**src/rtl/spi_shift_engine_pkg.sv**
```systemverilog
// -----------------------------------------------------------------------------
// spi_shift_engine_pkg
// Shared definitions for the SPI master shift engine:
//   - spi_state_e : frame sequencer state encoding
//   - clog2_min1  : ceiling log2 clamped to a minimum of 1 bit, used to size
//                   the half-period and bit counters from the parameters
// -----------------------------------------------------------------------------
package spi_shift_engine_pkg;

    typedef enum logic [2:0] {
        ST_IDLE  = 3'd0,
        ST_LEAD  = 3'd1,
        ST_SHIFT = 3'd2,
        ST_TRAIL = 3'd3,
        ST_GAP   = 3'd4
    } spi_state_e;

    // Number of bits needed to hold values 0..value-1, never less than 1.
    function automatic int clog2_min1(input int value);
        int result;
        result = 1;
        for (int i = 1; i < 31; i++) begin
            if ((1 << i) < value) begin
                result = i + 1;
            end
        end
        return result;
    endfunction

endpackage

```
**src/rtl/spi_tick_gen.sv**
```systemverilog
// -----------------------------------------------------------------------------
// spi_tick_gen
// Half-period tick generator. Counts g_clk_div clk_i cycles and raises tick_o
// in the last cycle of each period. clr_i restarts the count from zero on the
// next cycle so that every sequencer state begins a fresh period.
//
// Ports:
//   clk_i   in   system clock
//   rst_i   in   asynchronous active-low reset
//   clr_i   in   synchronous restart of the period counter
//   tick_o  out  high in the last cycle of each g_clk_div-cycle period
// -----------------------------------------------------------------------------
module spi_tick_gen
    import spi_shift_engine_pkg::*;
#(
    parameter int g_clk_div = 4
) (
    input  logic clk_i,
    input  logic rst_i,
    input  logic clr_i,
    output logic tick_o
);

    localparam int            CW   = clog2_min1(g_clk_div);
    localparam logic [CW-1:0] LAST = CW'(g_clk_div - 1);

    logic [CW-1:0] cnt_q;
    logic [CW-1:0] cnt_d;

    assign tick_o = (cnt_q == LAST);

    // Counter never runs past LAST: it returns to zero on the terminal count.
    always_comb begin
        cnt_d = cnt_q + 1'b1;
        if (clr_i || tick_o) begin
            cnt_d = '0;
        end
    end

    always_ff @(posedge clk_i or negedge rst_i) begin
        if (!rst_i) begin
            cnt_q <= '0;
        end else begin
            cnt_q <= cnt_d;
        end
    end

endmodule

```
**src/rtl/spi_shift_engine.sv**
```systemverilog
// -----------------------------------------------------------------------------
// spi_shift_engine
// SPI master (mode 0, MSB first) that pulls one word per frame from a TX
// single-entry FIFO, shifts it out on MOSI while sampling MISO, and pushes the
// received word into an RX single-entry FIFO.
//
// Frame: IDLE(1) -> LEAD(D) -> SHIFT(2W*D) -> TRAIL(D) -> GAP(D) -> IDLE
//
// Ports:
//   clk_i       in   system clock
//   rst_i       in   asynchronous active-low reset
//   tx_data_i   in   TX FIFO head word, valid while tx_empty_i=0
//   tx_empty_i  in   TX FIFO empty flag
//   tx_pull_o   out  one-cycle pull strobe to the TX FIFO
//   rx_data_o   out  last received word (held between frames)
//   rx_full_i   in   RX FIFO full flag
//   rx_push_o   out  one-cycle push strobe to the RX FIFO
//   sclk_o      out  SPI clock (registered, idle low)
//   mosi_o      out  SPI data out (registered)
//   miso_i      in   SPI data in
//   ss_n_o      out  active-low slave select (registered)
//   busy_o      out  high whenever a frame is in progress
// -----------------------------------------------------------------------------
module spi_shift_engine
    import spi_shift_engine_pkg::*;
#(
    parameter int g_width   = 32,
    parameter int g_clk_div = 4
) (
    input  logic               clk_i,
    input  logic               rst_i,
    input  logic [g_width-1:0] tx_data_i,
    input  logic               tx_empty_i,
    output logic               tx_pull_o,
    output logic [g_width-1:0] rx_data_o,
    input  logic               rx_full_i,
    output logic               rx_push_o,
    output logic               sclk_o,
    output logic               mosi_o,
    input  logic               miso_i,
    output logic               ss_n_o,
    output logic               busy_o
);

    // Half-period index within SHIFT runs 0..2W-1.
    localparam int            BW           = clog2_min1(2 * g_width + 1);
    localparam logic [BW-1:0] HP_LAST      = BW'(2 * g_width - 1);
    localparam logic [BW-1:0] HP_LAST_FALL = BW'(2 * g_width - 2);

    spi_state_e         state_q,   state_d;
    logic [BW-1:0]      hp_q,      hp_d;
    logic [g_width-1:0] tx_sr_q,   tx_sr_d;
    logic [g_width-1:0] rx_sr_q,   rx_sr_d;
    logic [g_width-1:0] rx_data_q, rx_data_d;
    logic               sclk_q,    sclk_d;
    logic               mosi_q,    mosi_d;
    logic               ss_n_q,    ss_n_d;
    logic               rx_push_q, rx_push_d;
    logic               ready_q;
    logic               tick;
    logic               tick_clr;
    logic               start;

    // ready_q keeps the pull strobe quiet in the first cycle after reset so a
    // word is never consumed while the frame registers are still held clear.
    assign start     = (state_q == ST_IDLE) && ready_q && !tx_empty_i && !rx_full_i;
    assign tx_pull_o = start;
    assign rx_data_o = rx_data_q;
    assign rx_push_o = rx_push_q;
    assign sclk_o    = sclk_q;
    assign mosi_o    = mosi_q;
    assign ss_n_o    = ss_n_q;
    assign busy_o    = (state_q != ST_IDLE);

    // Every state starts a fresh half-period; IDLE keeps the counter parked.
    assign tick_clr = (state_q == ST_IDLE) || (state_d != state_q);

    spi_tick_gen #(
        .g_clk_div (g_clk_div)
    ) u_tick_gen (
        .clk_i  (clk_i),
        .rst_i  (rst_i),
        .clr_i  (tick_clr),
        .tick_o (tick)
    );

    always_comb begin
        state_d   = state_q;
        hp_d      = hp_q;
        tx_sr_d   = tx_sr_q;
        rx_sr_d   = rx_sr_q;
        rx_data_d = rx_data_q;
        sclk_d    = sclk_q;
        mosi_d    = mosi_q;
        ss_n_d    = ss_n_q;
        rx_push_d = 1'b0;

        case (state_q)
            ST_IDLE: begin
                ss_n_d = 1'b1;
                sclk_d = 1'b0;
                mosi_d = 1'b0;
                if (start) begin
                    tx_sr_d = tx_data_i;
                    hp_d    = '0;
                    mosi_d  = tx_data_i[g_width-1];
                    ss_n_d  = 1'b0;
                    state_d = ST_LEAD;
                end
            end

            ST_LEAD: begin
                // First rising SCLK edge: sample the first MISO bit.
                if (tick) begin
                    sclk_d  = 1'b1;
                    rx_sr_d = {rx_sr_q[g_width-2:0], miso_i};
                    state_d = ST_SHIFT;
                end
            end

            ST_SHIFT: begin
                if (tick) begin
                    if (hp_q == HP_LAST) begin
                        state_d = ST_TRAIL;
                    end else begin
                        hp_d = hp_q + 1'b1;
                        if (hp_q[0]) begin
                            // End of a low half-period: rise and sample.
                            sclk_d  = 1'b1;
                            rx_sr_d = {rx_sr_q[g_width-2:0], miso_i};
                        end else begin
                            // End of a high half-period: fall. MOSI advances
                            // except on the final fall, where bit 0 is held
                            // through TRAIL. The register rotates so its
                            // top bit always mirrors the bit on MOSI.
                            sclk_d = 1'b0;
                            if (hp_q != HP_LAST_FALL) begin
                                mosi_d  = tx_sr_q[g_width-2];
                                tx_sr_d = {tx_sr_q[g_width-2:0], tx_sr_q[g_width-1]};
                            end
                        end
                    end
                end
            end

            ST_TRAIL: begin
                if (tick) begin
                    ss_n_d    = 1'b1;
                    mosi_d    = 1'b0;
                    rx_push_d = 1'b1;
                    rx_data_d = rx_sr_q;
                    state_d   = ST_GAP;
                end
            end

            ST_GAP: begin
                if (tick) begin
                    state_d = ST_IDLE;
                end
            end

            default: begin
                state_d = ST_IDLE;
            end
        endcase
    end

    always_ff @(posedge clk_i or negedge rst_i) begin
        if (!rst_i) begin
            state_q   <= ST_IDLE;
            hp_q      <= '0;
            tx_sr_q   <= '0;
            rx_sr_q   <= '0;
            rx_data_q <= '0;
            sclk_q    <= 1'b0;
            mosi_q    <= 1'b0;
            ss_n_q    <= 1'b1;
            rx_push_q <= 1'b0;
            ready_q   <= 1'b0;
        end else begin
            state_q   <= state_d;
            hp_q      <= hp_d;
            tx_sr_q   <= tx_sr_d;
            rx_sr_q   <= rx_sr_d;
            rx_data_q <= rx_data_d;
            sclk_q    <= sclk_d;
            mosi_q    <= mosi_d;
            ss_n_q    <= ss_n_d;
            rx_push_q <= rx_push_d;
            ready_q   <= 1'b1;
        end
    end

endmodule

```
**config.mk**
```make
export PLATFORM = ihp-sg13g2
export DESIGN_NAME = spi_shift_engine
export DESIGN_NICKNAME = d
export VERILOG_FILES = /design/src/rtl/spi_shift_engine_pkg.sv /design/src/rtl/spi_tick_gen.sv /design/src/rtl/spi_shift_engine.sv
export SDC_FILE = /design/constraint.sdc
export NUM_CORES = 1
export LEC_CHECK = 0
export BUFFER_PORTS_ARGS = -buffer_cell sg13g2_buf_1
export CORE_ASPECT_RATIO = 0.75
export CORE_MARGIN = 17
export CORE_UTILIZATION = 50
export DETAILED_ROUTE_END_ITERATION = 6
export PLACE_DENSITY = 0.75
export SLEW_MARGIN = 0
export SYNTH_ARGS = -nofsm -noshare
export SYNTH_HDL_FRONTEND = slang
export SYNTH_SLANG_ARGS = --single-unit
```
**constraint.sdc**
```tcl
create_clock -name clk_i -period 1.5 [get_ports clk_i]
set_input_delay 0.075 -clock clk_i [delete_from_list [all_inputs] [get_ports clk_i]]
set_output_delay 0.075 -clock clk_i [all_outputs]
set_load 0.02 [all_outputs]
```
-- Word level (Yosys, flattened, before mapping)
Index checks and enable logic that the tools add are counted.
- add/subtract/negate cells: 2
- muxes and demuxes: 39
- reductions and logical operators: 21
- equal/unequal tests: 16
- operators with widths (cell ; count):
    $mux 32 ; 9
    $pmux 32 s2 ; 2
    $mux 7 ; 3
    $mux 3 ; 6
    $pmux 3 s5 ; 1
    $pmux 7 s2 ; 1
    $mux 1 ; 13
    $reduce_and 6->1 ; 2
    $ne 2x2->1 const B ; 5
    $reduce_bool 3->1 ; 3
    $reduce_and 4->1 ; 2
    $add 7x1->7 const B ; 1
    $eq 7x6->1 const B ; 1
    $ne 7x6->1 const B ; 1
    $eq 3x2->1 const B ; 2
    $ne 2x1->1 const B ; 3
    $pmux 1 s3 ; 2
    $reduce_bool 2->1 ; 3
    $reduce_and 5->1 ; 1
    $reduce_and 2->1 ; 2
    $eq 3x1->1 const B ; 1
    $eq 3x3->1 const B ; 1
    $logic_and 1x1->1 ; 3
    $logic_not 3->1 ; 1
    7 further kinds ; 9
- bits of input ports: 37
- output and inout bits: 38
- flip-flop bits (word level): 113
- logic and storage cells: 89

-- Depth between registers and ports, before layout
Gate-level depths: netlist of the first run.
- depth after elaboration: 10
- mapped depth: 8

-- By module
Synthesis of the first run repeated with hierarchy kept, for this count alone.
- cell total of the unflattened synthesis: 352
- area, all modules: 9071.9 µm²
- modules (own cells, without submodules) (module ; cells an instance ; area each (µm²) ; instances):
    spi_shift_engine ; 346 ; 8935.8 ; 1
    spi_tick_gen ; 6 ; 136.1 ; 1

-- Worst setup path before layout of the first run
Ideal clock, no wire load.
- path kind: reg-to-reg
- start: reg state_q[1]
- end: reg tx_sr_q[30]
- stages on the path, launching flop included: 9
- clock period less this slack: 1.304 ns
- required time: 1.382 ns
- path slack: 0.196 ns
- arrival time: 1.186 ns
- buffers on the path: 3
- path through: dfrbpq_1 -> buf_8 -> or3_1 -> or4_1 -> inv_4 -> o21ai_1 -> buf_4 -> buf_16 -> mux2_1
- word-level cells in the longest chain between the ends: 6
- elaborated cells between the ends (all ways): 13
- those cells by class: 6 x eq/ne; 1 x mux; 6 x reduce/logical
- RTL lines (element ; line ; source):
    from (decl) ; spi_shift_engine.sv:50 ; spi_state_e state_q, state_d;
    from (signal assigned) ; spi_shift_engine.sv:181 ; state_q <= state_d;
    $logic_not 3->1 ; spi_shift_engine.sv:66 ; assign start = (state_q == ST_IDLE) && ready_q && !tx_empty_i && !rx_full_i;
    $logic_and 1x1->1 (3 in a row) ; spi_shift_engine.sv:66 ;
    named net tx_pull_o ; spi_shift_engine.sv:34 ; output logic tx_pull_o,
    $ne 2x2->1 (no source line) ; n/a ;
    $reduce_and 6->1 (no source line) ; n/a ;
    to (signal assigned) ; spi_shift_engine.sv:183 ; tx_sr_q <= tx_sr_d;
    to (decl) ; spi_shift_engine.sv:52 ; logic [g_width-1:0] tx_sr_q, tx_sr_d;
The timed path passes the listed nets, and every way through them passes these cells.
A chain may end at the register's enable or synchronous reset.

-- Final worst setup path of the first run
- start: reg state_q[0]
- end: reg rx_data_q[28], in the netlist rx_data_o[28]
- word-level cells in the longest chain between the ends: 2
- RTL lines (element ; line ; source):
    $eq 3x2->1 ; spi_shift_engine.sv:98 ; case (state_q)
    $reduce_and 2->1 (no source line) ; n/a ;
    to (signal assigned) ; spi_shift_engine.sv:185 ; rx_data_q <= rx_data_d;
    to (decl) ; spi_shift_engine.sv:54 ; logic [g_width-1:0] rx_data_q, rx_data_d;
Every way passes these cells.

==> qor.csv, run 1 <==
metric,value,unit
Crit Path Max Fanout,8,
Fin Hold WS,7.28,ps
first-pass GRT wire length,23800,um
yosys warns,1,
Leakage Power,476,nW
H-tree levels,5,
Initial Utilization,51.7,%
grt ovf,0,
per-cell routed wire length,27.2,um
Metal4 WL post-DR,285,um
crit-path cells,buf_1 -> buf_1 -> nand3_1 -> nor2_1 -> buf_8 -> buf_1 -> mux2_1,
nets@finish,568,
Hold Startpoint,tx_data_i[1],
post-synthesis mux area share,25.2,%
FP Rows,30,
Worst EP arrival,1630,ps
xor and xnor area share after synthesis,0.479,%
"Slew Viols, Final",0,
Worst EP required,1740,ps
Tcrit/Tclk final,92.7,%
Core Area,17600,um^2
PD cells,742,nW/um^2
largest net degree at the start of global routing,17,
Reg2Reg Launch Point,state_q[0],
Seq cells post-synth,113,
Post-Synthesis Net Count,390,
Setup CP Type,reg2reg,
pins over their fanout limit,1,
clock latency on the worst-skew pair,370,ps
Post-Syn Area per Cell,25.7,um^2
fin util,66.4,%
Top Layer Used,Metal4,
final antenna-violating net count,0,
# setup viols final,0,
Worst Reg-to-Reg Cells,7,
Synth cell types,34,
CTS buffer count,49,
gpl congestion,0.503,
initial antenna violation count,0,
Compound-Gate Fraction of Synth Area,3.47,%
setup_tns,0,ps
minimum clock period,1390,ps
die width,190,um
Simple-Gate Fraction of Synth Area,5.25,%
DR DRC count,0,
setup bufs post-CTS,0,
sequential fraction of the synthesis area,60.9,%
Max Cap Viol,0,
Synth Cell Area,9090,um^2
Iter 0 DRT Violations,160,
Worst Skew,13.3,ps
Metal3 WL post-DR,6790,um
port bufs,74,
TritonCTS clock tree,built,
Max-slew headroom,82.6,%
vias in the first global route,3531,
ANT cells,0,
number of I/O pins,75,
fraction of layout cells with a size suffix above 1,14.2,%
CTS Buffer Depth,3,
Startpoint Class,flip-flop,
CP Buf/Inv Count,4,
WL final,14800,um
Worst setup EP type,flip-flop,
total power,8.66,mW
"Slowest-stage cell, CP",buf_1,
Crit path top cell by count,buf_1,
reg2reg end,rx_data_o[28],
Final Hold Viols,0,
Hold Crit Depth,3,
die area,28600,um^2
clock root cell,buf_8,
Cells after Synth,353,
Vias,3208,
CP peak stage delay,210,ps
RSZ-0062 raised after global routing,no,
fill cell count,763,
All-Layer GR Usage,7.31,%
family with the most delay on the worst path,buffers and inverters,
Metal2 WL,7740,um
clk sinks,113,
FMAX,719,MHz
Die H,151,um
Hold EP,tx_sr_q[1],
"Clk pin slew, worst setup/hold paths",20,ps
outcome,"finished, violations left",
TritonRoute pass-1 iters,4,
area grow syn2layout,28.4,%
violated checks,fanout limit,
worst slew pin tran,437,ps
largest family of logic cells by synthesized area,multiplexers,
tap cells,0,
min-delay worst type,in2reg,
DP Wirelength,10500,um
R2R Setup Slk,110,ps
worst vdd ir,5.32,mV
routed vias/inst,5.90,
## worst register-to-register path: stages, from the launching register on
cell,delay [ps]
dfrbpq_1,180
buf_1,150
buf_1,130
nand3_1,150
nor2_1,140
buf_8,120
buf_1,210
mux2_1,210
## through the flow
step	area (um^2)	setup slack (ps)	instances
floorplan	9090	196	353
global placement	9850	142	466
detailed placement	9850	102	466
CTS	11600	83.5	542
global route	11700	5.18	544
finish	11700	110	544
## cells in the mapped netlist
cell	instances	area, um^2
inv_4	1	10.9
mux2_1	126	2290
or4_1	4	58.1
buf_4	2	29.0
nand3_1	5	45.4
nor3_1	2	18.1
nor4_1	1	10.9
buf_8	4	94.3
and2_1	3	27.2
xor2_1	2	29.0
and3_1	1	12.7
nor3_2	1	16.3
nand2b_1	1	9.07
xnor2_1	1	14.5
buf_16	3	136
buf_2	9	81.6
nand3b_1	3	38.1
and4_1	2	29.0
inv_1	10	54.4
or2_1	2	18.1
nand4_1	2	21.8
nor2b_1	4	36.3
or3_1	1	12.7
a22oi_1	3	32.5
nand2_1	6	43.5
tiehi	1	7.26
dfrbpq_1	113	5540
a221oi_1	2	29.0
a21o_1	5	63.5
o21ai_1	15	136
nand2b_2	1	14.5
nor2_1	9	65.3
a21oi_1	6	54.4
buf_1	2	14.5
## layout make-up
| cell class | count | area, um^2 | area share (%) |
|---|---|---|---|
| multi-input cells | 208 | 3130 | 26.8 |
| flip-flops and latches | 113 | 5540 | 47.4 |
| clock buffers | 49 | 1500 | 12.9 |
| repair buffers | 147 | 1350 | 11.6 |
| tie cells | 1 | 7.26 | 0.0622 |
| inverters | 11 | 65.3 | 0.560 |
| clock inverters | 15 | 81.6 | 0.700 |
## layout by cell type (no fill, tap or decap)
cell           instances
mux2_1               126
dfrbpq_1             113
buf_1                109
buf_8                 38
inv_1                 25
buf_16                16
o21ai_1               15
dlygate4sd3_1         14
buf_2                 12
nor2_1                 8
buf_4                  7
nand2_1                6
a21oi_1                6
nand3_1                5
a21o_1                 5
or4_1                  4
nor2b_1                4
nand3b_1               3
and2_1                 3
a22oi_1                3
xor2_1                 2
nand4_1                2
nor3_1                 2
or2_1                  2
and4_1                 2
a221oi_1               2
or3_1                  1
inv_4                  1
nand2b_2               1
nand2b_1               1
xnor2_1                1
nor2_2                 1
nor3_2                 1
and3_1                 1
nor4_1                 1
tiehi                  1
## worst max-delay path by stage
| stage | from | slack [ps] | cells after the start | end |
|---|---|---|---|---|
| floorplan | state_q[1] | 200 | 8 | tx_sr_q[30] |
| global placement | state_q[0] | 140 | 6 | tx_sr_q[8] |
| detailed placement | state_q[2] | 100 | 5 | rx_sr_q[2] |
| CTS | state_q[0] | 80 | 6 | tx_sr_q[8] |
| global route | state_q[1] | 5 | 6 | tx_sr_q[19] |
| finish | state_q[0] | 110 | 7 | rx_data_o[28] |
## repair_timing
action,4_1_cts,5_1_grt
hold endpoints to repair,12,2
hold buffers,12,2
endpoints found under the setup margin,0,9
resized for setup,0,2
## cell families (layout without fill, tap and decap cells)
| group | count (synthesis) | in the layout |
|---|---|---|
| buf+inv | 31 | 222 |
| simple gates | 48 | 48 |
| compound gates | 31 | 31 |
| mux | 126 | 126 |
| flops | 113 | 113 |
| xor+xnor | 3 | 3 |
| other cells | 1 | 1 |
## flip-flops by register name, indices dropped and copies added, names as in the netlist
name	flops
tx_sr_q	32
state_q	3
ss_n_o	1
rx_sr_q	32
sclk_o	1
rx_push_o	1
rx_data_o	32
mosi_o	1
u_tick_gen.cnt_q	2
hp_q	7
ready_q	1
## report_power, final
group / total, mW / internal (mW) / switching, mW
clock: 4.41 / 3.18 / 1.22
sequential: 4.10 / 4.09 / 0.0134
combinational: 0.149 / 0.0761 / 0.0730
total: 8.66 / 7.35 / 1.31
## per-layer routing
layer	vias up	GRT usage, %
Metal1	1733	-
Metal2	1426	18.2
Metal3	49	11.8
Metal4	0	0.0489
Metal5	-	0
No activity file was read; power rests on OpenSTA's default activity.
==> run 2, diff against run 1 <==
--- a/config.mk
+++ b/config.mk
@@ -11,6 +11,7 @@
 export CORE_UTILIZATION = 50
 export DETAILED_ROUTE_END_ITERATION = 6
 export PLACE_DENSITY = 0.75
+export SETUP_SLACK_MARGIN = 0.3
 export SLEW_MARGIN = 0
 export SYNTH_ARGS = -nofsm -noshare
 export SYNTH_HDL_FRONTEND = slang
==> run 2 against run 1 <==
  * The run still ends with fanout limit unresolved
  * Maximum frequency up 9.2%
  * Clock skew fell by 4.5 ps
  * Sequential power hardly changed
  * Cell area is 4.7% higher
  * Total power up 0.23%
  * Via count is 4.5% higher
  * Critical path depth fell by 1
  * Register-to-register slack better by 120 ps
  * Critical endpoint is now rx_sr_q[14]
  * Largest power group unchanged
==> qor.csv, run 2 (synthesis results as in run 1) <==
metric,value,unit
outcome,"finished, violations left",
violated checks,fanout limit,
RSZ-0062 raised after global routing,yes,
Worst setup EP type,flip-flop,
TritonCTS clock tree,built,
All-Layer GR Usage,7.58,%
TritonRoute pass-1 iters,4,
FMAX,785,MHz
number of I/O pins,75,
H-tree levels,5,
grt ovf,0,
Worst Skew,8.83,ps
WL final,15600,um
area grow syn2layout,34.5,%
CP Depth,6,
Worst Reg-to-Reg Cells,6,
worst slew pin tran,233,ps
gpl congestion,0.517,
final antenna-violating net count,0,
setup_tns,0,ps
Crit path top cell by count,buf_2,
nets@finish,591,
worst vdd ir,9.64,mV
CTS Buffer Depth,3,
Startpoint Class,flip-flop,
filler-free cell count of the finished design,567,
CTS buffer count,49,
PD cells,710,nW/um^2
fraction of layout cells with a size suffix above 1,17.8,%
first-pass GRT wire length,24600,um
ANT cells,0,
crit-path cells,nand3b_1 -> nor4_2 -> or4_1 -> buf_2 -> buf_2 -> mux2_1,
minimum clock period,1270,ps
min-delay worst type,in2reg,
Final Hold Viols,0,
Core Area,17600,um^2
Metal2 WL,8400,um
Tcrit/Tclk final,84.9,%
Crit Path Max Fanout,6,
Metal3 WL post-DR,7050,um
"Slowest-stage cell, CP",or4_1,
largest net degree at the start of global routing,17,
"Slew Viols, Final",0,
per-cell routed wire length,27.6,um
DP Wirelength,10300,um
clk sinks,113,
routed vias/inst,5.91,
CP Buf/Inv Count,2,
Worst EP required,1740,ps
port bufs,74,
tap cells,0,
Setup CP Type,reg2reg,
Die H,151,um
clock latency on the worst-skew pair,360,ps
"most common cell after layout, fill and taps aside",mux2_1,
R2R Setup Slk,230,ps
Vias,3352,
# setup viols final,0,
initial antenna violation count,0,
"commonest non-fill, non-tap cells in the layout","126 x mux2_1, 112 x buf_1, 105 x dfrbpq_1",
FP Rows,30,
"Clk pin slew, worst setup/hold paths",20,ps
die area,28600,um^2
Leakage Power,458,nW
Metal4 WL post-DR,193,um
Fin Hold WS,9.67,ps
clock root cell,buf_8,
Max Cap Viol,0,
die width,190,um
Max-slew headroom,90.7,%
Post-Place Cells,457,
Iter 0 DRT Violations,173,
Hold Crit Depth,3,
vias in the first global route,3678,
DR DRC count,0,
fill cell count,712,
Initial Utilization,51.7,%
CP peak stage delay,230,ps
family with the most delay on the worst path,simple AND/OR/NAND/NOR gates,
Worst EP arrival,1520,ps
pins over their fanout limit,1,
[run 2: worst min-delay path, delay by kind of cell]
kind                   cells  cell delay, ps
buffers and inverters      1              50
multiplexers               2             180
[run 2: what timing repair did]
| item | in CTS | in global routing |
|---|---|---|
| pin swaps | 7 | 8 |
| hold endpoints to repair | 22 | 0 |
| setup buffers | 18 | 7 |
| gates resized for setup | 33 | 20 |
| hold buffers | 21 | 0 |
| cloned | 0 | 0 |
| setup endpoints to repair | 86 | 98 |
[run 2: path summary, 6_finish.rpt]
path                              startpoint           to
max in group asynchronous              rst_i  rx_sr_q[19]
min in group asynchronous              rst_i  tx_sr_q[17]
worst min-delay path            tx_data_i[7]   tx_sr_q[7]
worst max register to register       hp_q[6]  rx_sr_q[14]
worst min register to register       hp_q[6]      hp_q[6]
worst max-delay path                 hp_q[6]  rx_sr_q[14]
[run 2: metal layers]
layer / global-route usage, % / part of all wire [%] / up-vias
Metal5: 0 / 0 / -
Metal4: 0.114 / 1.2 / 0
Metal3: 12.3 / 45 / 37
Metal2: 18.8 / 54 / 1539
Metal1: - / - / 1776
[run 2: stage by stage]
stage               instance area (um^2)  utilization (%)  setup slack, ps  power [mW]
floorplan                           9100                -              196        4.17
global placement                    9770             55.6              131        4.26
detailed placement                  9770             55.6             57.0        4.26
CTS                                12000             68.1              270        8.71
global route                       12200             69.5              171        8.91
finish                             12200             69.5              227        8.68
[run 2: area by class of cell]
type                       instances  area [um^2]  share of cell area (%)
sequential                       113         5550                    45.4
multi-input combinational        208         3140                    25.7
timing repair buffer             170         1870                    15.3
clock buffer                      49         1500                    12.3
clock inverter                    15         81.6                   0.668
inverter                          11         65.3                   0.535
tie                                1         7.26                  0.0594
[run 2: where the power goes]
part	switching, mW	total, mW	internal (mW)
clock network	1.22	4.41	3.18
logic	0.0763	0.165	0.0885
registers	0.0136	4.11	4.09
total	1.31	8.68	7.36
==> run 3, diff against run 2 <==
--- a/config.mk
+++ b/config.mk
@@ -10,7 +10,7 @@
 export CORE_MARGIN = 17
 export CORE_UTILIZATION = 50
 export DETAILED_ROUTE_END_ITERATION = 6
-export PLACE_DENSITY = 0.75
+export PLACE_DENSITY = 0.78
 export SETUP_SLACK_MARGIN = 0.3
 export SLEW_MARGIN = 0
 export SYNTH_ARGS = -nofsm -noshare
==> constraint.sdc (replaced) <==
create_clock -name clk_i -period 1.1 [get_ports clk_i]
set_input_delay 0.055 -clock clk_i [delete_from_list [all_inputs] [get_ports clk_i]]
set_output_delay 0.055 -clock clk_i [all_outputs]
set_load 0.02 [all_outputs]
==> run 3 against run 2 <==
  * Register-to-register slack lost 360 ps
  * Highest routed layer unchanged
  * Via count grew 5.9%
  * Critical endpoint is now tx_sr_q[20]
  * Clock power grew 36%
  * Maximum frequency grew 3.5%
  * Wire length grew 8.9%
  * Non-clock buffer count grew 40
  * Clock skew shrank 3.6 ps
  * Critical path type unchanged
  * First-iteration DRC count grew 6.9%
  * Setup slack lost 360 ps
  * Global-route usage grew 0.37 points
  * Utilization grew 4.2 points
  * The run ends with fanout limit, setup timing unresolved
  * Largest power group unchanged
  * Final cell count grew 7.1%
==> qor.csv, run 3 (synthesis results as in run 1) <==
metric,value,unit
CTS Buffer Depth,3,
Max-slew headroom,89.8,%
pins over their fanout limit,1,
WL final,17000,um
minimum clock period,1230,ps
FP Rows,30,
DP Wirelength,10800,um
Setup CP Type,reg2reg,
# setup viols final,70,
Worst EP required,1330,ps
clock share of power,50.6,%
Comb pwr share,2.2,%
worst vdd ir,8.28,mV
Hold Startpoint,tx_data_i[3],
port bufs,74,
area grow syn2layout,42.7,%
Startpoint Class,flip-flop,
largest net degree at the start of global routing,17,
clock root cell,buf_8,
Reg2Reg Launch Point,hp_q[4],
Max Cap Viol,0,
clk sinks,113,
R2R Setup Slk,-130,ps
TritonCTS clock tree,built,
RSZ-0062 raised after global routing,yes,
setup_tns,-5980,ps
Worst setup EP type,flip-flop,
"Clk pin slew, worst setup/hold paths",20,ps
outcome,"finished, violations left",
dpl ws,-122,ps
min-delay worst type,in2reg,
initial antenna violation count,0,
FMAX,813,MHz
Crit Path Max Fanout,8,
Worst EP arrival,1460,ps
"Slew Viols, Final",0,
ANT cells,0,
Iter 0 DRT Violations,185,
Hold Crit Depth,3,
worst setup margin,-131,ps
worst slew pin tran,256,ps
die width,190,um
Die H,151,um
PD cells,915,nW/um^2
grt ovf,0,
fill cell count,635,
Worst Reg-to-Reg Cells,6,
DR DRC count,0,
H-tree levels,5,
clock latency on the worst-skew pair,360,ps
number of I/O pins,75,
Sequential Power Share,47.2,%
reg2reg end,tx_sr_q[20],
fin util,73.7,%
Net Sw Power,1.80,mW
total power,11.9,mW
"commonest non-fill, non-tap cells in the layout","128 x buf_1, 126 x mux2_1, 104 x dfrbpq_1",
fraction of layout cells with a size suffix above 1,20.8,%
TritonRoute pass-1 iters,4,
die area,28600,um^2
routed vias/inst,5.85,
footprint of the multi-input gates,3170,um^2
violated checks,"fanout limit, setup timing",
"most common cell after layout, fill and taps aside",buf_1,
area occupied by registers,5550,um^2
final antenna-violating net count,0,
Vias,3551,
Worst Skew,5.26,ps
first-pass GRT wire length,26100,um
Pint,10.1,mW
tap cells,0,
Sw Ratio,15.2,%
Tcrit/Tclk final,112,%
gpl congestion,0.530,
Leakage Power,435,nW
vias in the first global route,3969,
nets@finish,631,
CTS buffer count,49,
All-Layer GR Usage,7.95,%
Core Area,17600,um^2
Hold EP,tx_sr_q[3],
Final Hold Viols,0,
Initial Utilization,51.7,%
per-cell routed wire length,28.0,um
[run 3: cell count changes in the layout (fill, tap and decap cells not counted), moves of 3 or more]
cell / before / now
buf_8: 44 / 55
buf_4: 6 / 0
buf_2: 15 / 23
buf_16: 21 / 27
dlygate4sd3_1: 21 / 26
a21oi_1: 6 / 3
buf_1: 112 / 128
a21oi_2: 0 / 3
[run 3: area by class of cell]
type / count / area share, %
clock inverter: 15 / 0.630
multi-input combinational: 208 / 24.5
inverter: 11 / 0.504
timing repair buffer: 210 / 19.9
sequential: 113 / 42.8
clock buffer: 49 / 11.6
tie: 1 / 0.0560
[run 3: worst max-delay path: stages (launching register included)]
cell      delay [ps]
dfrbpq_1         200
nand3b_1         200
or4_1            220
o21ai_1           80
buf_8            150
buf_8             90
mux2_1           170
[run 3: repair_timing]
item,4_1_cts,5_1_grt
gates cloned,0,0
hold buffers,26,0
endpoints found under the hold margin,26,0
setup endpoints to repair,113,114
gates resized for setup,28,47
pin swaps,9,20
setup buffers,12,16
[run 3: layer usage]
layer	routed length [um]	GRT usage, %
Metal3	7760	13.5
Metal5	0	0
Metal2	8770	18.9
Metal4	497	0.130
[run 3: worst max-delay path by stage]
stage | from | to | depth (start not counted)
6_report | hp_q[4] | tx_sr_q[20] | 6
4_1_cts | state_q[0] | mosi_o | 6
3_3_place_gp | state_q[1] | tx_sr_q[1] | 7
2_1_floorplan | state_q[1] | tx_sr_q[30] | 8
3_5_place_dp | state_q[1] | tx_sr_q[17] | 7
5_1_grt | hp_q[4] | tx_sr_q[20] | 6
[run 3: power by group through the flow]
stage	clock (mW)	sequential, mW	combinational, mW
2_1_floorplan	0	5.63	0.0560
3_3_place_gp	0	5.63	0.178
3_5_place_dp	0	5.63	0.185
4_1_cts	6.02	5.59	0.246
5_1_grt	6.28	5.60	0.281
6_report	6.00	5.60	0.257
[run 3: metrics by stage]
| stage | cells | cell area, um^2 | hold slack (ps) |
|---|---|---|---|
| floorplan | 353 | 9330 | 152 |
| finish | 607 | 13000 | 1.95 |
| detailed placement | 489 | 10200 | 277 |
| global route | 607 | 13000 | 8.97 |
| global placement | 489 | 10200 | 264 |
| CTS | 591 | 12400 | 2.44 |
